The PDK used here is ASAP7 with modified .lib files: the timing, capacitance and power values were changed, while the .lef, .gds and wire RC files are unchanged. All results below are for the modified .lib, and differ from what the original PDK gives.

File: src/rtl/mem_ctrl.sv
// -----------------------------------------------------------------------------
// mem_ctrl
//
// Single-port memory controller serving two requesters: instruction fetch (IF)
// and load/store (MEM). Both share one byte-wide synchronous RAM. 32-bit
// little-endian words are split into byte beats for stores and reassembled
// from byte beats for loads and fetches. MEM has priority over IF.
//
// Ports:
//   clk, rst        clock and synchronous active-high reset
//   if_req/if_addr  fetch request (held until if_done) and byte address
//   flush           branch redirect; aborts an in-flight fetch
//   mem_req/mem_we  load/store request (held until mem_done), 1 = store
//   mem_len         00 = 1 byte, 01 = 2 bytes, 1x = 4 bytes
//   mem_addr        load/store byte address
//   mem_wdata       store data, byte k goes to addr+k
//   ram_din         RAM read data, valid one cycle after its address
//   ram_dout/ram_a  RAM write data and byte address
//   ram_wr          RAM write enable
//   if_done/if_inst fetch completion pulse and fetched word (held)
//   mem_done        load/store completion pulse
//   mem_rdata       zero-extended load data (held until the next load)
//   if_busy         if_req & ~if_done, IF stall request
//   mem_busy        mem_req & ~mem_done, MEM stall request
// -----------------------------------------------------------------------------
module mem_ctrl #(
    parameter int RAM_AW = 17,
    parameter int DATA_W = 32
) (
    input  logic              clk,
    input  logic              rst,
    input  logic              if_req,
    input  logic [31:0]       if_addr,
    input  logic              flush,
    input  logic              mem_req,
    input  logic              mem_we,
    input  logic [1:0]        mem_len,
    input  logic [31:0]       mem_addr,
    input  logic [DATA_W-1:0] mem_wdata,
    input  logic [7:0]        ram_din,
    output logic [7:0]        ram_dout,
    output logic [RAM_AW-1:0] ram_a,
    output logic              ram_wr,
    output logic              if_done,
    output logic [DATA_W-1:0] if_inst,
    output logic              mem_done,
    output logic [DATA_W-1:0] mem_rdata,
    output logic              if_busy,
    output logic              mem_busy
);

    typedef enum logic [1:0] {
        IDLE   = 2'd0,
        IF_RD  = 2'd1,
        MEM_RD = 2'd2,
        MEM_WR = 2'd3
    } state_t;

    state_t            state;
    logic [2:0]        beat;       // beat index of the current cycle (cycle = beat+1)
    logic [2:0]        nbeats;     // number of byte beats of the active request
    logic [31:0]       base;       // latched byte address
    logic [DATA_W-1:0] wdata;      // latched store data
    logic [DATA_W-1:0] rd_buf;     // bytes captured so far for a read

    logic [2:0]        mem_n;
    logic [2:0]        beat_nxt;
    logic [31:0]       nxt_addr;
    logic [7:0]        nxt_byte;
    logic [DATA_W-1:0] rd_word;
    logic              can_accept;
    logic              accept_mem;
    logic              accept_if;
    logic              unused_hi;

    always_comb begin
        case (mem_len)
            2'b00:   mem_n = 3'd1;
            2'b01:   mem_n = 3'd2;
            default: mem_n = 3'd4;
        endcase
    end

    // A done flag still high means the requester has not yet dropped its
    // request, so IDLE waits one cycle before accepting anything.
    assign can_accept = (state == IDLE) && !if_done && !mem_done;
    assign accept_mem = can_accept && mem_req;
    assign accept_if  = can_accept && !mem_req && if_req && !flush;

    assign beat_nxt = beat + 3'd1;

    // Address is formed at full width; only the low RAM_AW bits reach the
    // RAM, so running off the top wraps silently.
    assign nxt_addr  = base + {29'd0, beat_nxt};
    assign unused_hi = ^nxt_addr[31:RAM_AW];

    always_comb begin
        case (beat_nxt)
            3'd1:    nxt_byte = wdata[15:8];
            3'd2:    nxt_byte = wdata[23:16];
            3'd3:    nxt_byte = wdata[31:24];
            default: nxt_byte = wdata[7:0];
        endcase
    end

    // ram_din in cycle beat+1 carries the byte addressed one cycle earlier,
    // i.e. byte (beat-1); merge it into the partially assembled word.
    always_comb begin
        rd_word = rd_buf;
        case (beat)
            3'd1:    rd_word[7:0]   = ram_din;
            3'd2:    rd_word[15:8]  = ram_din;
            3'd3:    rd_word[23:16] = ram_din;
            3'd4:    rd_word[31:24] = ram_din;
            default: rd_word = rd_buf;
        endcase
    end

    assign if_busy  = if_req & ~if_done;
    assign mem_busy = mem_req & ~mem_done;

    // Request latch and read assembly buffer; pure data, no reset needed.
    always_ff @(posedge clk) begin
        if (accept_mem) begin
            base   <= mem_addr;
            wdata  <= mem_wdata;
            nbeats <= mem_n;
            rd_buf <= '0;
        end else if (accept_if) begin
            base   <= if_addr;
            nbeats <= 3'd4;
            rd_buf <= '0;
        end else if ((state == IF_RD || state == MEM_RD) && beat != 3'd0) begin
            rd_buf <= rd_word;
        end
    end

    // Control FSM with registered RAM strobes and completion pulses.
    always_ff @(posedge clk) begin
        if (rst) begin
            state     <= IDLE;
            beat      <= 3'd0;
            ram_a     <= '0;
            ram_dout  <= '0;
            ram_wr    <= 1'b0;
            if_done   <= 1'b0;
            mem_done  <= 1'b0;
            if_inst   <= '0;
            mem_rdata <= '0;
        end else begin
            if_done  <= 1'b0;
            mem_done <= 1'b0;
            case (state)
                IDLE: begin
                    beat <= 3'd0;
                    if (accept_mem) begin
                        ram_a <= mem_addr[RAM_AW-1:0];
                        if (mem_we) begin
                            state    <= MEM_WR;
                            ram_wr   <= 1'b1;
                            ram_dout <= mem_wdata[7:0];
                        end else begin
                            state <= MEM_RD;
                        end
                    end else if (accept_if) begin
                        ram_a <= if_addr[RAM_AW-1:0];
                        state <= IF_RD;
                    end
                end

                IF_RD, MEM_RD: begin
                    if (state == IF_RD && flush) begin
                        // Redirect: drop the fetch and any partial bytes.
                        state <= IDLE;
                    end else begin
                        beat <= beat_nxt;
                        if (beat_nxt < nbeats) begin
                            ram_a <= nxt_addr[RAM_AW-1:0];
                        end
                        // beat == nbeats: last byte is on ram_din now.
                        if (beat == nbeats) begin
                            state <= IDLE;
                            if (state == IF_RD) begin
                                if_inst <= rd_word;
                                if_done <= 1'b1;
                            end else begin
                                mem_rdata <= rd_word;
                                mem_done  <= 1'b1;
                            end
                        end
                    end
                end

                MEM_WR: begin
                    if (beat_nxt < nbeats) begin
                        beat     <= beat_nxt;
                        ram_a    <= nxt_addr[RAM_AW-1:0];
                        ram_dout <= nxt_byte;
                    end else begin
                        ram_wr   <= 1'b0;
                        mem_done <= 1'b1;
                        state    <= IDLE;
                    end
                end

                default: state <= IDLE;
            endcase
        end
    end

endmodule

File: config.mk
export PLATFORM = asap7
export DESIGN_NAME = mem_ctrl
export DESIGN_NICKNAME = d
export VERILOG_FILES = /design/src/rtl/mem_ctrl.sv
export SDC_FILE = /design/constraint.sdc
export NUM_CORES = 1
export LEC_CHECK = 0
export BC_NLDM_LIB_FILES = /design/modified/asap7sc7p5t_AO_RVT_FF_nldm_211120.lib /design/modified/asap7sc7p5t_INVBUF_RVT_FF_nldm_220122.lib /design/modified/asap7sc7p5t_OA_RVT_FF_nldm_211120.lib /design/modified/asap7sc7p5t_SIMPLE_RVT_FF_nldm_211120.lib /design/modified/asap7sc7p5t_SEQ_RVT_FF_nldm_220123.lib
export BUFFER_PORTS_ARGS = -buffer_cell BUFx2_ASAP7_75t_R
export CAP_MARGIN = 10
export CORE_ASPECT_RATIO = 0.6
export CORE_MARGIN = 2
export CORE_UTILIZATION = 45
export CORNER = BC
export DETAILED_ROUTE_END_ITERATION = 7
export GPL_TIMING_DRIVEN = 0
export PLACE_DENSITY = 0.68
export SYNTH_ARGS = -nofsm -noshare
export SYNTH_HDL_FRONTEND = slang
export SYNTH_SLANG_ARGS = --single-unit
export TNS_END_PERCENT = 1
File: constraint.sdc
# times in ps, capacitances in fF
create_clock -name clk -period 600 [get_ports clk]
set_input_delay 90 -clock clk [delete_from_list [all_inputs] [get_ports clk]]
set_output_delay 90 -clock clk [all_outputs]
set_load 1 [all_outputs]
File: asap7_excerpts/config.mk
# From asap7/config.mk (excerpt)
# A value set with ?= is a default, which the design's own settings replace.
export DONT_USE_CELLS          = *x1p*_ASAP7* *xp*_ASAP7*
export DONT_USE_CELLS          += SDF* ICG*
export IO_PLACER_H             ?= M4
export IO_PLACER_V             ?= M5
export PLACE_DENSITY ?= 0.60
export MIN_ROUTING_LAYER       ?= M2
export MIN_CLK_ROUTING_LAYER   ?= M4
export MAX_ROUTING_LAYER       ?= M7
File: asap7_excerpts/tech.lef
# From asap7/lef/asap7_tech_1x_201209.lef (excerpt)
LAYER M2
  TYPE ROUTING ;
  DIRECTION HORIZONTAL ;
  WIDTH 0.018 ;
  PITCH 0.045 0.036 ;
END M2
LAYER M3
  TYPE ROUTING ;
  DIRECTION VERTICAL ;
  PITCH 0.036 ;
  WIDTH 0.018 ;
END M3
LAYER M4
  TYPE ROUTING ;
  DIRECTION HORIZONTAL ;
  PITCH 0.048 ;
  WIDTH 0.024 ;
END M4
LAYER M5
  TYPE ROUTING ;
  DIRECTION VERTICAL ;
  PITCH 0.048 ;
  WIDTH 0.024 ;
END M5
LAYER M6
  TYPE ROUTING ;
  DIRECTION HORIZONTAL ;
  PITCH 0.064 ;
  WIDTH 0.032 ;
END M6
LAYER M7
  TYPE ROUTING ;
  DIRECTION VERTICAL ;
  PITCH 0.064 ;
  WIDTH 0.032 ;
  TYPE ROUTING ;
  DIRECTION VERTICAL ;
END M7
# From asap7/lef/asap7sc7p5t_28_R_1x_220121a.lef (excerpt)
SITE asap7sc7p5t
  CLASS CORE ;
  SIZE 0.054 BY 0.270 ;
END asap7sc7p5t
File: asap7_excerpts/setRC.tcl
# From asap7/setRC.tcl (excerpt)
# Resistance in kohm and capacitance in fF, per um of wire. Final timing uses extracted values instead.
set_layer_rc -layer M2 -resistance 4.62311E-02 -capacitance 1.84542E-01
set_layer_rc -layer M3 -resistance 3.63251E-02 -capacitance 1.53955E-01
set_layer_rc -layer M4 -resistance 2.03083E-02 -capacitance 1.89434E-01
set_layer_rc -layer M5 -resistance 1.93005E-02 -capacitance 1.71593E-01
set_layer_rc -layer M6 -resistance 1.18619E-02 -capacitance 1.76146E-01
set_layer_rc -layer M7 -resistance 1.25311E-02 -capacitance 1.47030E-01
set_wire_rc -signal -resistance 3.23151E-02 -capacitance 1.73323E-01
set_wire_rc -clock -resistance 5.13971E-02 -capacitance 1.44549E-01
File: asap7_excerpts/modified/cells.lib
/* Modified .lib (not the original ASAP7 values) */
/* An excerpt, not the whole library; the values are the modified ones that the flow read. It holds,
   for a selection of cell families, the type with the most total area after synthesis of the first
   run. Some cells of the worst setup path after synthesis of the first run are included. Delay
   tables are given for some arcs of that path, cut to the rows and columns near its slews and
   loads. Of an arc's conditions, only those that set its delay on the path are kept. Further tables
   are examples, with their first few index points only. All files have the units and conditions of
   the first. Everything else is left out. */
/* /design/modified/asap7sc7p5t_AO_RVT_FF_nldm_211120.lib (modified) */
library (asap7sc7p5t_AO_RVT_FF_nldm_211120) {
  delay_model : table_lookup;
  capacitive_load_unit (1,ff);
  leakage_power_unit : "1pW";
  time_unit : "1ps";
  voltage_unit : "1V";
  nom_voltage : 0.77;
  lu_table_template (delay_template_7x7_x1) {
    variable_1 : input_net_transition;
    variable_2 : total_output_net_capacitance;
  }
  cell (AO21x1_ASAP7_75t_R) {
    area : 0.08748;
    leakage_power () {
      value : 67.2524;
    }
    pin (Y) {
      direction : output;
      function : "(A1 * A2) + (B)";
      max_capacitance : 46.08;
    }
    pin (A1) {
      direction : input;
      capacitance : 0.626208;
      rise_capacitance : 0.626208;
      fall_capacitance : 0.617713;
    }
    pin (A2) {
      direction : input;
      capacitance : 0.640515;
      rise_capacitance : 0.640515;
      fall_capacitance : 0.640341;
    }
    pin (B) {
      direction : input;
      capacitance : 0.640808;
      rise_capacitance : 0.633086;
      fall_capacitance : 0.640808;
    }
  }
  cell (AO221x1_ASAP7_75t_R) {
    area : 0.1458;
    pin (Y) {
      direction : output;
      function : "(A1 * A2) + (B1 * B2) + (C)";
      max_capacitance : 46.08;
      timing () {
        related_pin : "A2";
        timing_sense : positive_unate;
        timing_type : combinational;
        when : "(A1 * B1 * !B2 * !C)";
        cell_fall (delay_template_7x7_x1) {
          index_1 ("5, 10");
          index_2 ("0.72, 1.44, 2.88");
          values ( \
            "17.7184, 19.8674, 23.4492", \
            "18.5951, 20.7565, 24.3354" \
          );
        }
      }
    }
    pin (A1) {
      direction : input;
      capacitance : 0.529642;
      rise_capacitance : 0.522049;
      fall_capacitance : 0.529642;
    }
    pin (A2) {
      direction : input;
      capacitance : 0.495114;
      rise_capacitance : 0.492242;
      fall_capacitance : 0.495114;
    }
    pin (B1) {
      direction : input;
      capacitance : 0.576139;
      rise_capacitance : 0.576125;
      fall_capacitance : 0.576139;
    }
    pin (B2) {
      direction : input;
      capacitance : 0.542962;
      rise_capacitance : 0.542962;
      fall_capacitance : 0.537836;
    }
    pin (C) {
      direction : input;
      capacitance : 0.539756;
      rise_capacitance : 0.531955;
      fall_capacitance : 0.539756;
    }
  }
}
/* /design/modified/asap7sc7p5t_INVBUF_RVT_FF_nldm_220122.lib (modified) */
library (asap7sc7p5t_INVBUF_RVT_FF_nldm_211120) {
  lu_table_template (delay_template_7x7_x1) {
    variable_1 : input_net_transition;
    variable_2 : total_output_net_capacitance;
  }
  cell (BUFx2_ASAP7_75t_R) {
    area : 0.0729;
    leakage_power () {
      value : 108.723;
    }
    pin (Y) {
      direction : output;
      function : "A";
      max_capacitance : 92.16;
    }
    pin (A) {
      direction : input;
      capacitance : 0.703991;
      rise_capacitance : 0.703991;
      fall_capacitance : 0.703581;
    }
  }
  cell (BUFx6f_ASAP7_75t_R) {
    area : 0.1458;
    pin (Y) {
      direction : output;
      function : "A";
      max_capacitance : 184.32;
      timing () {
        related_pin : "A";
        timing_sense : positive_unate;
        timing_type : combinational;
        cell_fall (delay_template_7x7_x1) {
          index_1 ("20, 40, 80");
          index_2 ("5.76, 11.52");
          values ( \
            "20.9783, 24.1222", \
            "26.2044, 29.4942", \
            "33.5626, 37.1006" \
          );
        }
      }
    }
    pin (A) {
      direction : input;
      capacitance : 1.62646;
      rise_capacitance : 1.62646;
      fall_capacitance : 1.62214;
    }
  }
  cell (INVx1_ASAP7_75t_R) {
    area : 0.04374;
    leakage_power () {
      value : 39.4656;
    }
    pin (Y) {
      direction : output;
      function : "!A";
      max_capacitance : 46.08;
      timing () {
        related_pin : "A";
        timing_sense : negative_unate;
        timing_type : combinational;
        cell_fall (delay_template_7x7_x1) {
          index_1 ("40, 80");
          index_2 ("1.44, 2.88");
          values ( \
            "15.4899, 22.2462", \
            "19.6647, 28.585" \
          );
        }
      }
    }
    pin (A) {
      direction : input;
      capacitance : 0.704227;
      rise_capacitance : 0.704188;
      fall_capacitance : 0.704227;
    }
  }
}
/* /design/modified/asap7sc7p5t_OA_RVT_FF_nldm_211120.lib (modified) */
library (asap7sc7p5t_OA_RVT_FF_nldm_211120) {
  lu_table_template (delay_template_7x7_x1) {
    variable_1 : input_net_transition;
    variable_2 : total_output_net_capacitance;
  }
  power_lut_template (power_template_7x7_x1) {
    variable_1 : input_transition_time;
    variable_2 : total_output_net_capacitance;
  }
  cell (OA211x2_ASAP7_75t_R) {
    area : 0.11664;
    leakage_power () {
      value : 102.179;
    }
    pin (Y) {
      direction : output;
      function : "(A1 * B * C) + (A2 * B * C)";
      max_capacitance : 92.16;
      timing () {
        related_pin : "A1";
        timing_sense : positive_unate;
        timing_type : combinational;
        cell_rise (delay_template_7x7_x1) {
          index_1 ("5, 10, 20");
          index_2 ("1.44, 2.88, 5.76");
          values ( \
            "19.9398, 22.9108, 27.8178", \
            "21.4021, 24.2745, 29.2051", \
            "24.2175, 27.1597, 32.0717" \
          );
        }
      }
      internal_power () {
        related_pin : "C";
        when : "(!A1 * A2 * B)";
        rise_power (power_template_7x7_x1) {
          index_1 ("5, 10");
          index_2 ("1.44, 2.88, 5.76");
          values ( \
            "0.282989, 0.290387, 0.301773", \
            "0.280365, 0.287512, 0.298997" \
          );
        }
      }
    }
    pin (A1) {
      direction : input;
      capacitance : 0.487049;
      rise_capacitance : 0.482975;
      fall_capacitance : 0.487049;
    }
    pin (A2) {
      direction : input;
      capacitance : 0.513377;
      rise_capacitance : 0.51306;
      fall_capacitance : 0.513377;
    }
    pin (B) {
      direction : input;
      capacitance : 0.393315;
      rise_capacitance : 0.393315;
      fall_capacitance : 0.387262;
    }
    pin (C) {
      direction : input;
      capacitance : 0.402535;
      rise_capacitance : 0.402535;
      fall_capacitance : 0.395228;
    }
  }
}
/* /design/modified/asap7sc7p5t_SIMPLE_RVT_FF_nldm_211120.lib (modified) */
library (asap7sc7p5t_SIMPLE_RVT_FF_nldm_250407) {
  lu_table_template (delay_template_7x7) {
    variable_1 : input_net_transition;
    variable_2 : total_output_net_capacitance;
  }
  power_lut_template (power_template_7x7) {
    variable_1 : input_transition_time;
    variable_2 : total_output_net_capacitance;
  }
  cell (AND2x2_ASAP7_75t_R) {
    area : 0.08748;
    cell_leakage_power : 63.9726;
    leakage_power () {
      value : 63.9726;
    }
    pin (Y) {
      direction : output;
      function : "(A * B)";
      max_capacitance : 92.16;
      timing () {
        related_pin : "A";
        timing_sense : positive_unate;
        timing_type : combinational;
        cell_rise (delay_template_7x7) {
          index_1 ("5, 10, 20");
          index_2 ("1.44, 2.88, 5.76");
          values ( \
            "15.3928, 18.0285, 22.5751", \
            "16.4202, 19.0534, 23.594", \
            "18.2538, 20.901, 25.455" \
          );
        }
      }
    }
    pin (A) {
      direction : input;
      capacitance : 0.492008;
      rise_capacitance : 0.492008;
      fall_capacitance : 0.482185;
    }
    pin (B) {
      direction : input;
      capacitance : 0.502;
      rise_capacitance : 0.501241;
      fall_capacitance : 0.502;
    }
  }
  cell (FAx1_ASAP7_75t_R) {
    area : 0.20412;
    cell_leakage_power : 120.707;
    leakage_power () {
      value : 120.707;
    }
    pin (CON) {
      direction : output;
      function : "(!A * !B) + (!A * !CI) + (!B * !CI)";
      max_capacitance : 46.08;
      timing () {
        related_pin : "CI";
        timing_sense : negative_unate;
        timing_type : combinational;
        when : "(!A * B)";
        cell_rise (delay_template_7x7) {
          index_1 ("10, 20, 40");
          index_2 ("1.44, 2.88");
          values ( \
            "22.3809, 31.4554", \
            "26.0273, 35.1112", \
            "33.0434, 42.6676" \
          );
        }
      }
    }
    pin (SN) {
      direction : output;
      function : "(A * B * !CI) + (A * !B * CI) + (!A * B * CI) + (!A * !B * !CI)";
      max_capacitance : 46.08;
    }
    pin (A) {
      direction : input;
      capacitance : 2.32934;
      rise_capacitance : 2.32934;
      fall_capacitance : 2.3272;
    }
    pin (B) {
      direction : input;
      capacitance : 2.55586;
      rise_capacitance : 2.55213;
      fall_capacitance : 2.55586;
    }
    pin (CI) {
      direction : input;
      capacitance : 1.88247;
      rise_capacitance : 1.87991;
      fall_capacitance : 1.88247;
    }
  }
  cell (NAND2x1_ASAP7_75t_R) {
    area : 0.08748;
    cell_leakage_power : 43.8137;
    leakage_power () {
      value : 43.8137;
    }
    pin (Y) {
      direction : output;
      function : "(!A) + (!B)";
      max_capacitance : 46.08;
      timing () {
        related_pin : "A";
        timing_sense : negative_unate;
        timing_type : combinational;
        cell_rise (delay_template_7x7) {
          index_1 ("5, 10");
          index_2 ("0.72, 1.44");
          values ( \
            "6.4366, 8.09848", \
            "7.797, 9.46881" \
          );
        }
      }
      internal_power () {
        related_pin : "B";
        rise_power (power_template_7x7) {
          index_1 ("5, 10, 20");
          index_2 ("0.72, 1.44");
          values ( \
            "0.295251, 0.322805", \
            "0.269286, 0.293192", \
            "0.260107, 0.274408" \
          );
        }
      }
    }
    pin (A) {
      direction : input;
      capacitance : 1.33794;
      rise_capacitance : 1.33794;
      fall_capacitance : 1.29618;
    }
    pin (B) {
      direction : input;
      capacitance : 1.33988;
      rise_capacitance : 1.33789;
      fall_capacitance : 1.33988;
    }
  }
  cell (NOR2x1_ASAP7_75t_R) {
    area : 0.08748;
    cell_leakage_power : 30.2761;
    leakage_power () {
      value : 30.2761;
    }
    pin (Y) {
      direction : output;
      function : "(!A * !B)";
      max_capacitance : 46.08;
      timing () {
        related_pin : "A";
        timing_sense : negative_unate;
        timing_type : combinational;
        cell_rise (delay_template_7x7) {
          index_1 ("5, 10");
          index_2 ("0.72, 1.44");
          values ( \
            "5.28561, 6.75721", \
            "6.23502, 7.75359" \
          );
        }
      }
    }
    pin (A) {
      direction : input;
      capacitance : 1.38359;
      rise_capacitance : 1.33699;
      fall_capacitance : 1.38359;
    }
    pin (B) {
      direction : input;
      capacitance : 1.40232;
      rise_capacitance : 1.40232;
      fall_capacitance : 1.39983;
    }
  }
  cell (OR3x1_ASAP7_75t_R) {
    area : 0.08748;
    cell_leakage_power : 79.3593;
    leakage_power () {
      value : 79.3593;
    }
    pin (Y) {
      direction : output;
      function : "(A) + (B) + (C)";
      max_capacitance : 46.08;
    }
    pin (A) {
      direction : input;
      capacitance : 0.601399;
      rise_capacitance : 0.601399;
      fall_capacitance : 0.60027;
    }
    pin (B) {
      direction : input;
      capacitance : 0.564132;
      rise_capacitance : 0.553343;
      fall_capacitance : 0.564132;
    }
    pin (C) {
      direction : input;
      capacitance : 0.594567;
      rise_capacitance : 0.58251;
      fall_capacitance : 0.594567;
    }
  }
  cell (OR5x1_ASAP7_75t_R) {
    area : 0.11664;
    pin (Y) {
      direction : output;
      function : "(A) + (B) + (C) + (D) + (E)";
      max_capacitance : 46.08;
      timing () {
        related_pin : "B";
        timing_sense : positive_unate;
        timing_type : combinational;
        cell_rise (delay_template_7x7) {
          index_1 ("40, 80");
          index_2 ("0.72, 1.44");
          values ( \
            "18.0187, 19.9439", \
            "22.0204, 24.023" \
          );
        }
      }
    }
    pin (A) {
      direction : input;
      capacitance : 0.521953;
      rise_capacitance : 0.521953;
      fall_capacitance : 0.520201;
    }
    pin (B) {
      direction : input;
      capacitance : 0.48068;
      rise_capacitance : 0.470197;
      fall_capacitance : 0.48068;
    }
    pin (C) {
      direction : input;
      capacitance : 0.478836;
      rise_capacitance : 0.467845;
      fall_capacitance : 0.478836;
    }
    pin (D) {
      direction : input;
      capacitance : 0.47921;
      rise_capacitance : 0.467365;
      fall_capacitance : 0.47921;
    }
    pin (E) {
      direction : input;
      capacitance : 0.516717;
      rise_capacitance : 0.504118;
      fall_capacitance : 0.516717;
    }
  }
  cell (XOR2x2_ASAP7_75t_R) {
    area : 0.16038;
    cell_leakage_power : 154.566;
    leakage_power () {
      value : 154.566;
    }
    pin (Y) {
      direction : output;
      function : "(A * !B) + (!A * B)";
      max_capacitance : 92.16;
      timing () {
        related_pin : "A";
        timing_sense : positive_unate;
        timing_type : combinational;
        when : "!B";
        cell_fall (delay_template_7x7) {
          index_1 ("10, 20");
          index_2 ("1.44, 2.88");
          values ( \
            "25.5586, 28.8036", \
            "29.5731, 32.801" \
          );
        }
      }
    }
    pin (A) {
      direction : input;
      capacitance : 0.91616;
      rise_capacitance : 0.845221;
      fall_capacitance : 0.91616;
    }
    pin (B) {
      direction : input;
      capacitance : 0.995201;
      rise_capacitance : 0.995201;
      fall_capacitance : 0.989184;
    }
  }
}
/* /design/modified/asap7sc7p5t_SEQ_RVT_FF_nldm_220123.lib (modified) */
library (asap7sc7p5t_SEQ_RVT_FF_nldm_220123) {
  lu_table_template (delay_template_7x7) {
    variable_1 : input_net_transition;
    variable_2 : total_output_net_capacitance;
  }
  power_lut_template (passive_power_template_7x1) {
    variable_1 : input_transition_time;
  }
  cell (DFFHQNx1_ASAP7_75t_R) {
    area : 0.2916;
    leakage_power () {
      value : 114.53;
    }
    pin (QN) {
      direction : output;
      function : "IQN";
      max_capacitance : 46.08;
      timing () {
        related_pin : "CLK";
        timing_sense : non_unate;
        timing_type : rising_edge;
        cell_fall (delay_template_7x7) {
          index_1 ("5, 10");
          index_2 ("1.44, 2.88, 5.76");
          values ( \
            "50.1046, 58.1917, 70.5957", \
            "52.2439, 60.333, 72.7356" \
          );
        }
      }
    }
    pin (CLK) {
      direction : input;
      capacitance : 0.563771;
      rise_capacitance : 0.558845;
      fall_capacitance : 0.563771;
      internal_power () {
        when : "(!D * !QN)";
        fall_power (passive_power_template_7x1) {
          index_1 ("5, 10, 20");
          values ( \
            "0.795632, 0.78921, 0.783494" \
          );
        }
      }
    }
    pin (D) {
      direction : input;
      capacitance : 0.671058;
      rise_capacitance : 0.671058;
      fall_capacitance : 0.668796;
    }
    ff (IQN,IQNN) {
      clocked_on : "CLK";
      next_state : "!D";
    }
  }
}
# results with the modified .lib
; The excerpt's cells in the synthesized netlist of the first run
[synth_cells_by_type]
columns = cell, count, total_area_um2
row1 = DFFHQNx1, 181, 52.780
row2 = OA211x2, 119, 13.880
row3 = NAND2x1, 128, 11.197
row4 = AO21x1, 86, 7.523
row5 = NOR2x1, 84, 7.348
row6 = INVx1, 116, 5.074
row7 = BUFx2, 52, 3.791
row8 = AND2x2, 27, 2.362
row9 = OR3x1, 19, 1.662
row10 = BUFx6f, 8, 1.166
row11 = AO221x1, 7, 1.021
row12 = OR5x1, 7, 0.816
row13 = XOR2x2, 5, 0.802
row14 = FAx1, 2, 0.408
row15 = other types (25), 158, 18.531
row16 = total, 999, 128.362

; Slew, load and delay along the worst setup path after synthesis of the first run
; OpenSTA, ideal clock, no wires.
[synth_launch]
path_type = register to register
launch_clock_arrival_ps = 0.0
[synth_arcs]
columns = cell, pins, edges, in_slew_ps, fanout, load_fF, arc_delay_ps
row1 = DFFHQNx1, CLK->QN, rise->fall, 0.0, 4, 4.53, 63.1
row2 = BUFx6f, A->Y, fall->fall, 45.4, 10, 8.60, 28.8
row3 = XOR2x2, A->Y, fall->fall, 13.9, 1, 2.56, 29.6
row4 = FAx1, B->CON, fall->rise, 14.3, 6, 3.24, 36.7
row5 = INVx1, A->Y, rise->fall, 62.4, 1, 1.88, 20.3
row6 = FAx1, CI->CON, fall->rise, 26.1, 3, 1.96, 31.5
row7 = OR5x1, B->Y, rise->rise, 47.9, 1, 0.93, 19.4
row8 = XNOR2x2, B->Y, rise->fall, 8.2, 1, 0.64, 30.1
row9 = AO21x1, A2->Y, fall->fall, 8.9, 1, 0.50, 11.7
row10 = AO221x1, A2->Y, fall->fall, 5.5, 1, 0.70, 17.8
row11 = INVx1, A->Y, fall->rise, 7.4, 1, 0.67, 6.8
[synth_capture]
arrival_time_ps = 295.9
t_required_ps = 578.7
setup_slack_ps = 282.8

# results with the modified .lib
==> metrics.csv, run 1 <==
stage,metric,value,unit
clock_network,CTS tree,built,
floorplan,die width,25.8,um
yosys,Post-synth top cells,"181 x DFFHQNx1, 128 x NAND2x1, 119 x OA211x2",
floorplan,# IOs,206,
power,Pwr Total,2.05,mW
clock_network,Clock Tree Buf Depth,2,
clock_network,Num CTS Buffers,17,
route,DRT antenna net count,0,
sta,Final min period,337,ps
final_layout,ANT cells,0,
placement,Cells after DPL,1268,
route,Iter 0 DRT Violations,320,
clock_network,# Post-CTS Setup Buffers,0,
floorplan,Die Ht,17.1,um
global_routing,largest net degree at the start of global routing,17,
setup_path,WP depth,10,
floorplan,num rows,47,
setup_path,CP Max Fanout,10,
setup_path,Setup crit end kind,flop,
worst_hold_path,hold crit path type,in2reg,
yosys,Synth Register Bits,181,
setup_path,Setup crit start,beat[0],
worst_hold_path,HP Start,mem_wdata[18],
setup_path,WP data arrival,403,ps
route,routed via count,9986,
yosys,syn_nets,1113,
setup_path,Worst EP required,665,ps
yosys,Most used DFF post-synth,DFFHQNx1,
route,wire per inst,2.62,um
sta,Worst slew margin,0.774,
yosys,Synth cell types,39,
yosys,synthesized area,128,sq um
setup_path,cells on worst reg2reg path,10,
global_routing,first-pass GRT wire length,5040,um
clock_network,number of gates resized after CTS,0,
yosys,top-count cell post-synth,DFFHQNx1,
yosys,cell count after synthesis,999,
yosys,ys async rst share,0,
global_routing,number of global-route vias before repair,8615,
setup_path,family with the most delay on the worst path,adder cells,
power,Net Switching,677,uW
power,Worst IR Drop VDD,5780,uV
yosys,area share of the largest cell type after synthesis,0.411,
sta,crit share post-route,0.562,
power,Sw Share,0.330,
yosys,Ys Warns,1,
setup_path,crit start category,flop,
clock_network,worst skew pair latency,80,ps
sta,"Slew Viols, Final",0,
sta,worst slew pin tran,72.4,ps
placement,dpl hpwl,2600,um
power,power density over the cells,13600,nW/um^2
power,combinational power share,0.355,
route,TritonRoute pass-1 iters,6,
sta,RSZ-0062 raised after global routing,no,
yosys,"area leader, netlist",DFFHQNx1,
power,Cell Int Power,1.38,mW
route,WL final,3400,um
yosys,register area share after synthesis,0.411,
sta,setup TNS,0,ps
sta,final setup fails,0,
power,Pleak,91.3,nW
final_layout,fraction of layout cells with a size suffix above 1,0.415,
run_status,outcome,finished clean,
sta,fmax,2.96,GHz
setup_path,worst setup path class,reg2reg,
power,sequential share of power,0.402,
final_layout,Finished Layout Cells,1300,
floorplan,Initial Utilization,0.466,
route,routed vias/inst,7.68,
floorplan,Die Area,441,sq um
clock_network,Clock Pin Slew Worst Setup and Hold Paths,14,ps
global_routing,total gr overflow,0,
yosys,Area contributors post-synth,"DFFHQNx1 41%, OA211x2 11%, NAND2x1 8.7%, AO21x1 5.9%, NOR2x1 5.7%",
worst_hold_path,WHS Path Cells,2,
setup_path,r2r startpoint,beat[0],
clock_network,clock root buffer,BUFx8,
sta,final hold viol count,0,
final_layout,nets,1307,
setup_path,Crit path buffers/inverters,3,
power,Clock Power Share,0.243,
yosys,syn avg cell area,0.128,sq um
floorplan,core area,275,sq um
sta,final setup skew,9.70,ps
clock_network,# hold bufs at CTS,0,
setup_path,Crit-path slowest cell,DFFHQNx1,
global_routing,All-Layer GR Usage,0.0918,
final_layout,synthesis-to-layout area growth,17.8,%
clock_network,clock sink total,181,
route,Residual DRC,0,
run,max_cap viols,0,
clock_network,H-tree depth,4,
placement,routability cong.,0.566,
setup_path,max incr delay on CP,70,ps
setup_path,"Critical Path, Cell by Cell",BUFx6f -> XOR2x2 -> FAx1 -> INVx1 -> FAx1 -> OR5x1 -> XNOR2x2 -> AO21x1 -> AO221x1 -> INVx1,
placement,number of I/O port buffers,175,
cells by family (layout without fill, tap and decap cells):
logic type               Yosys count  after routing  synth area share
AND/OR/NAND/NOR                  314            314             0.222
AO/OA/AOI/OAI                    297            297             0.258
buffers and inverters            194            401            0.0909
flip-flops                       181            181             0.411
XOR/XNOR                          11             11            0.0140
adder cells (fa/ha/maj)            2              2           0.00318
metrics by stage:
| step | cell area (sq um) | hold slack (ps) | util | setup WS, ps |
|---|---|---|---|---|
| 6_report | 151 | 20.3 | 0.549 | 263 |
| 3_3_place_gp | 144 | 50.4 | 0.522 | 262 |
| 3_5_place_dp | 144 | 50.4 | 0.522 | 261 |
| 2_1_floorplan | 128 | 48.8 | - | 283 |
| 5_1_grt | 151 | 15.6 | 0.549 | 249 |
| 4_1_cts | 151 | 17.3 | 0.549 | 265 |
path summary, 6_finish.rpt:
kind | to | slack (ps)
hold reg to reg | ram_a[5] | 51
setup / recovery | ram_a[15] | 263
setup reg to reg | ram_a[15] | 263
hold / removal | wdata[18] | 20
layout make-up:
| cell class | instances | area [sq um] |
|---|---|---|
| Buffer | 76 | 6.47 |
| Clock buffer | 24 | 6.60 |
| Clock inverter | 8 | 0.744 |
| Fill cell | 1455 | 124 |
| Inverter | 118 | 5.19 |
| Multi-Input combinational cell | 624 | 63.9 |
| Sequential cell | 181 | 52.8 |
| Tap cell | 94 | 2.74 |
| Timing Repair Buffer | 175 | 12.8 |
registers in the layout (all words and copies together) (netlist names), 2 cells and up:
register,cells
ram_a,17
beat,3
nbeats,3
ram_dout,8
base,17
state,2
if_inst,32
mem_rdata,32
rd_buf,32
wdata,32
layer usage:
metal	share of wire	vias to the layer above	routed length [um]	track usage
M1	-	3769	-	-
M2	0.43	5351	1450	0.233
M3	0.40	727	1360	0.151
M4	0.12	137	425	0.0381
M5	0.049	2	165	0.0291
M6	0.00029	0	1	0
M7	0	-	0	0
placed cells by master, fill, tap and decap left out, types with 4 or more instances in the layout:
master    instances
AO221x1           7
AOI211x1          8
OA211x2         119
AO32x1            6
BUFx4f            4
AO21x1           86
AND4x1            4
BUFx16f          16
BUFx3            12
NAND2x1         128
NOR2x1           84
AND3x1           13
OA222x2           8
OR4x1            12
OR2x2            12
DFFHQNx1        181
OA21x2           35
AOI21x1          12
AND2x2           27
XNOR2x2           4
OR3x1            19
BUFx8             4
OR5x1             7
BUFx6f            8
BUFx2           228
XOR2x2            5
OAI21x1           9
INVx1           116
power groups by stage:
stage,Combinational [mW],Sequential [mW],Clock [mW]
2_1_floorplan,0.606,0.832,0
3_3_place_gp,0.723,0.842,0
3_5_place_dp,0.725,0.843,0
4_1_cts,0.729,0.826,0.503
5_1_grt,0.762,0.832,0.518
6_report,0.728,0.826,0.500
worst reg2reg max path: stages (launching register included):
cell and delay [ps]:
DFFHQNx1 70, BUFx6f 30, XOR2x2 33, FAx1 42, INVx1 22, FAx1 39
OR5x1 22, XNOR2x2 31, AO21x1 12, AO221x1 18, INVx1 8
(Power assumes the default switching activity.)
==> inputs of run 2 (changes only) <==
==> constraint.sdc (replaced) <==
# times in ps, capacitances in fF
create_clock -name clk -period 350 [get_ports clk]
set_input_delay 52.5 -clock clk [delete_from_list [all_inputs] [get_ports clk]]
set_output_delay 52.5 -clock clk [all_outputs]
set_load 1 [all_outputs]
# results with the modified .lib
==> run 2 against run 1 <==
  * Setup slack got worse by 250 ps
  * Critical path depth stayed put
  * Global-route usage up 0.16 points
  * Non-clock buffer count up 81
  * Sequential share of layout area is 1.3 points lower
  * Combinational power rose by 74%
  * Wire length is 1.6% higher
  * Clock skew is 0.75 ps lower
  * Register-to-register slack worse by 250 ps
  * Largest power group unchanged
  * Critical endpoint unchanged
  * Count of clock-buffer cells in the layout unchanged
==> metrics.csv, run 2 (synthesized netlist as in run 1, its figures left out) <==
stage,metric,value,unit,change
sta,worst slew pin tran,73.6,ps,+1.10 ps
run,max_cap viols,0,,unchanged
placement,routability cong.,0.566,,unchanged
floorplan,core area,275,sq um,unchanged
setup_path,Worst EP required,415,ps,-250 ps
run_status,outcome,finished clean,,
setup_path,worst setup path class,reg2reg,,
global_routing,number of global-route vias before repair,9001,,+4.5%
clock_network,Clock Pin Slew Worst Setup and Hold Paths,14,ps,about the same
clock_network,CTS tree,built,,
placement,dpl hpwl,2600,um,unchanged
global_routing,largest net degree at the start of global routing,17,,unchanged
global_routing,All-Layer GR Usage,0.0934,,+0.00157
sta,setup TNS,0,ps,unchanged
clock_network,# Post-CTS Setup Buffers,0,,unchanged
clock_network,Clock Tree Buf Depth,2,,unchanged
setup_path,"Critical Path, Cell by Cell",BUFx6f -> XOR2x2 -> FAx1 -> INVx1 -> FAx1 -> OR5x1 -> XNOR2x2 -> AO21x1 -> AO221x1 -> INVx1,,
setup_path,CP Max Fanout,10,,unchanged
sta,fmax,2.95,GHz,-0.66%
sta,crit share post-route,0.970,,+0.408
clock_network,clock sink total,181,,unchanged
sta,Worst slew margin,0.770,,-0.00344
final_layout,Final Util,0.570,,+0.0215
setup_path,Setup crit start,beat[0],,
setup_path,WP data arrival,405,ps,+2 ps
final_layout,"commonest non-fill, non-tap cells in the layout","309 x BUFx2, 180 x DFFHQNx1, 128 x NAND2x1",,
floorplan,# IOs,206,,unchanged
power,Pleak,95.8,nW,+4.9%
sta,final setup fails,0,,unchanged
route,DRT antenna net count,0,,unchanged
final_layout,finished layout cell area,157,sq um,+3.9%
setup_path,family with the most delay on the worst path,adder cells,,
sta,Final min period,340,ps,+2.24 ps
sta,final setup skew,8.95,ps,-0.747 ps
route,Residual DRC,0,,unchanged
clock_network,Num CTS Buffers,17,,unchanged
worst_hold_path,HP Start,mem_wdata[7],,
setup_path,crit start category,flop,,
route,Iter 0 DRT Violations,280,,-13%
final_layout,ANT cells,0,,unchanged
global_routing,first-pass GRT wire length,5160,um,+2.4%
final_layout,nets,1388,,+6.2%
power,Worst IR Drop VDD,10400,uV,+80%
clock_network,H-tree depth,4,,unchanged
worst_hold_path,hold crit path type,in2reg,,
floorplan,Die Ht,17.1,um,unchanged
clock_network,worst skew pair latency,79,ps,about the same
final_layout,synthesis-to-layout area growth,22.4,%,
setup_path,Crit-path slowest cell,DFFHQNx2,,
route,wire per inst,2.50,um,-4.3%
setup_path,max incr delay on CP,72,ps,+2 ps
final_layout,fraction of layout cells with a size suffix above 1,0.453,,+0.0376
sta,"Slew Viols, Final",0,,unchanged
setup_path,r2r startpoint,beat[0],,
floorplan,num rows,47,,unchanged
power,Pwr Total,3.54,mW,+72%
route,routed via count,10258,,+2.7%
floorplan,die width,25.8,um,unchanged
placement,placed cell areas,144,sq um,unchanged
route,WL final,3460,um,+1.6%
global_routing,total gr overflow,0,,unchanged
sta,RSZ-0062 raised after global routing,no,,
sta,final hold viol count,0,,unchanged
power,power density over the cells,22500,nW/um^2,+66%
clock_network,clock root buffer,BUFx8,,
floorplan,Die Area,441,sq um,unchanged
floorplan,Initial Utilization,0.466,,unchanged
setup_path,Setup crit end kind,flop,,
placement,number of I/O port buffers,175,,unchanged
route,TritonRoute pass-1 iters,4,,-2
setup_path,Crit path buffers/inverters,3,,unchanged
final_layout,"most common cell after layout, fill and taps aside",BUFx2,,
route,routed vias/inst,7.43,,-3.3%
run 2: cell types whose count changed in the layout (fill, tap and decap cells not counted), sizes merged:
cell  change
BUF      +81
run 2: path summary, 6_finish.rpt:
check                   end  slack, ps  cells after the start
setup / recovery  ram_a[15]         10                     10
hold reg to reg    ram_a[5]         51                      1
setup reg to reg  ram_a[15]         10                     10
hold / removal     wdata[7]          3                      3
run 2: timing repair:
action | CTS | global route
hold buffers | 77 | 4
gates resized for setup | 0 | 1
endpoints found under the hold margin | 53 | 4
endpoints found under the setup margin | 0 | 1
run 2: through the flow:
stage | hold WS (ps) | std cells | setup slack, ps
final | 2.76 | 1381 | 10.5
after floorplan | 48.8 | 999 | 32.8
after CTS | 0.243 | 1377 | 15.4
after global placement | 50.4 | 1268 | 11.5
after detailed placement | 50.4 | 1268 | 10.9
after global routing | 0.624 | 1381 | 1.07
run 2: where the power goes:
part	switching [mW]	internal (mW)	total, mW	leakage, nW
clock	0.379	0.477	0.856	8.89
sequential	0.179	1.24	1.42	22.2
combinational	0.611	0.659	1.27	64.7
run 2: routing by layer:
metal	wire (um)	global-route usage	vias up
M7	0	0	-
M1	-	-	3932
M2	1480	0.236	5473
M3	1380	0.157	710
M4	420	0.0365	139
M5	177	0.0293	4
M6	1	0	0
run 2: final cells by class:
cell class	instances	area (sq um)
multi-input cells	624	63.9
fillers	1459	118
well taps	94	2.74
plain buffers	76	6.47
clock buffers	24	6.60
clock inverters	8	0.744
repair buffers	256	18.7
inverters	118	5.19
flip-flops and latches	181	52.8
run 2: worst register-to-register path: cells and delay by family, from the launching register on:
kind	cells	stage delay (ps)
and+or+nand+nor	1	22
buffers and inverters	3	58
xor gates and xnor gates	2	66
adders and majority gates	2	81
AOI/OAI and AO/OA	2	30
DFF	1	72
==> inputs of run 3 (changes only) <==
--- a/config.mk
+++ b/config.mk
@@ -14,7 +14,7 @@
 export CORNER = BC
 export DETAILED_ROUTE_END_ITERATION = 7
 export GPL_TIMING_DRIVEN = 0
-export PLACE_DENSITY = 0.68
+export PLACE_DENSITY = 0.7
 export SYNTH_ARGS = -nofsm -noshare
 export SYNTH_HDL_FRONTEND = slang
 export SYNTH_SLANG_ARGS = --single-unit
==> constraint.sdc (replaced) <==
# times in ps, capacitances in fF
create_clock -name clk -period 275 [get_ports clk]
set_input_delay 41.25 -clock clk [delete_from_list [all_inputs] [get_ports clk]]
set_output_delay 41.25 -clock clk [all_outputs]
set_load 1 [all_outputs]
# results with the modified .lib
==> run 3 against run 2 <==
  * The flow now finishes with violations (setup timing)
  * Worst hold slack improved by 0.60 ps
  * Combinational power is 32% higher
  * Critical path depth did not move
  * Final cell count up 4.6%
  * Setup slack got worse by 31 ps
  * Clock power is 23% higher
  * Sequential cell count unchanged
  * Fmax rose by 15%
  * Wire length grew 2.2%
  * First-iteration DRC count increased by 11%
  * Critical endpoint unchanged
==> metrics.csv, run 3 (synthesized netlist as in run 1, its figures left out) <==
stage,metric,value,unit,change
floorplan,Initial Utilization,0.466,,unchanged
power,power density over the cells,28000,nW/um^2,+24%
sta,Final min period,295,ps,-44.3 ps
clock_network,Clock Tree Buf Depth,2,,unchanged
route,TritonRoute pass-1 iters,4,,unchanged
global_routing,first-pass GRT wire length,5290,um,+2.4%
sta,fmax,3.39,GHz,+15%
placement,number of I/O port buffers,175,,unchanged
setup_path,r2r startpoint,beat[0],,
run_status,failing checks,setup timing,,
floorplan,# IOs,206,,unchanged
placement,dpl hpwl,2580,um,-0.55%
floorplan,core area,275,sq um,unchanged
sta,final setup fails,14,,+14
floorplan,num rows,47,,unchanged
placement,routability cong.,0.570,,+0.76%
setup_path,"Critical Path, Cell by Cell",BUFx6f -> XOR2x2 -> FAx1 -> INVx1 -> FAx1 -> OR5x1 -> XNOR2x2 -> AO21x1 -> AO221x1 -> INVx1,,
setup_path,family with the most delay on the worst path,flip-flops,,
floorplan,Die Ht,17.1,um,unchanged
clock_network,clock sink total,181,,unchanged
route,wire per inst,2.45,um,-2.3%
sta,RSZ-0062 raised after global routing,yes,,
route,Iter 0 DRT Violations,310,,+11%
floorplan,Die Area,441,sq um,unchanged
sta,worst slew pin tran,67.7,ps,-5.90 ps
worst_hold_path,hold crit path type,in2reg,,
final_layout,FF/Latch Area,52.8,sq um,about the same
global_routing,total gr overflow,0,,unchanged
clock_network,Clock Pin Slew Worst Setup and Hold Paths,14,ps,about the same
floorplan,die width,25.8,um,unchanged
final_layout,"commonest non-fill, non-tap cells in the layout","363 x BUFx2, 178 x DFFHQNx1, 128 x NAND2x1",,
setup_path,worst setup path class,reg2reg,,
setup_path,Crit path buffers/inverters,3,,unchanged
final_layout,nets,1452,,+4.6%
clock_network,clock root buffer,BUFx8,,
final_layout,Finished Layout Cells,1445,,+4.6%
final_layout,ANT cells,0,,unchanged
setup_path,crit start category,flop,,
clock_network,Num CTS Buffers,17,,unchanged
sta,Worst slew margin,0.789,,+0.0184
sta,setup ws final,-20.2,ps,-30.7 ps
setup_path,Setup crit start,beat[0],,
setup_path,Setup crit end kind,flop,,
route,WL final,3530,um,+2.2%
sta,crit share post-route,1.07,,+0.103
clock_network,worst skew pair latency,79,ps,about the same
power,Pleak,100,nW,+4.5%
sta,"Slew Viols, Final",0,,unchanged
run_status,outcome,"complete, but fails checks",,
route,DRT antenna net count,0,,unchanged
clock_network,H-tree depth,4,,unchanged
route,Residual DRC,0,,unchanged
run,max_cap viols,0,,unchanged
sta,final hold viol count,0,,unchanged
global_routing,number of global-route vias before repair,9475,,+5.3%
final_layout,area of the multi-input gates,63.9,sq um,unchanged
power,Worst IR Drop VDD,9410,uV,-9.5%
clock_network,CTS tree,built,,
global_routing,All-Layer GR Usage,0.0957,,+0.00237
worst_hold_path,HP Start,mem_addr[5],,
final_layout,"most common cell after layout, fill and taps aside",BUFx2,,
route,routed via count,10637,,+3.7%
setup_path,max incr delay on CP,64,ps,-8 ps
route,routed vias/inst,7.36,,-0.90%
setup_path,Crit-path slowest cell,DFFHQNx2,,
setup_path,WP data arrival,360,ps,-45 ps
sta,setup TNS,-153,ps,-153 ps
global_routing,largest net degree at the start of global routing,17,,unchanged
sta,final setup skew,6.27,ps,-2.68 ps
placement,Cells after DPL,1268,,unchanged
final_layout,synthesis-to-layout area growth,26.2,%,
final_layout,fraction of layout cells with a size suffix above 1,0.480,,+0.0274
setup_path,Worst EP required,340,ps,-75 ps
setup_path,CP Max Fanout,4,,-6
final_layout,fillers,1416,,-2.9%
==> run 3: cell count changes in the layout (fill, tap and decap cells not counted), moves of 2 or more <==
cell and delta:
DFFHQNx2 +2, BUFx6f +2, BUFx4f +2, BUFx3 +7, BUFx2 +54, BUFx12 -2, DFFHQNx1 -2
==> run 3: routing by layer <==
metal,wire [um],global-route usage,vias to the layer above
M7,0,0,-
M6,0,0,0
M5,162,0.0289,0
M4,408,0.0380,150
M3,1500,0.170,725
M2,1470,0.232,5702
M1,-,-,4060
==> run 3: stage by stage <==
stage | total power, mW | util | setup WS (ps) | hold slack (ps) | area (sq um)
2_1_floorplan | 3.14 | - | -38.4 | 39.4 | 128
3_3_place_gp | 3.41 | 0.522 | -59.3 | 50.4 | 144
3_5_place_dp | 3.42 | 0.522 | -60.0 | 49.8 | 144
4_1_cts | 4.53 | 0.586 | -16.4 | 0.180 | 162
5_1_grt | 4.66 | 0.588 | -31.3 | 0.236 | 162
6_report | 4.53 | 0.588 | -20.2 | 3.36 | 162
==> run 3: timing repair <==
item,in CTS,in global routing
setup endpoints to repair,16,57
endpoints found under the hold margin,94,4
resized for setup,4,9
setup buffers,8,0
hold buffers,135,4
pin swaps,12,3
==> run 3: final timing paths <==
kind                            slack (ps)   endpoint  depth (start not counted)
worst min-delay path                     3    base[5]                          4
worst min register to register          51   ram_a[2]                          1
worst max-delay path                   -20  ram_a[15]                         10
worst max register to register         -20  ram_a[15]                         10
==> run 3: where the power goes <==
part	switching (mW)	total (mW)	internal [mW]	leakage [nW]
combinational	0.799	1.68	0.877	69.4
sequential	0.227	1.80	1.58	22.2
clock	0.480	1.05	0.573	8.42
total	1.51	4.53	3.03	100
==> run 3: area by class of cell <==
type | instances | share of cell area
Clock inverter | 9 | 0.00630
Clock buffer | 23 | 0.0383
Sequential cell | 181 | 0.326
Buffer | 74 | 0.0400
Inverter | 118 | 0.0320
Tap cell | 94 | 0.0169
Multi-Input combinational cell | 624 | 0.394
Timing Repair Buffer | 322 | 0.146
==> run 3: tightest hold or removal path: stages <==
cell,delay [ps]
BUFx2,12
AND2x2,14
AO21x1,12
OA21x2,17
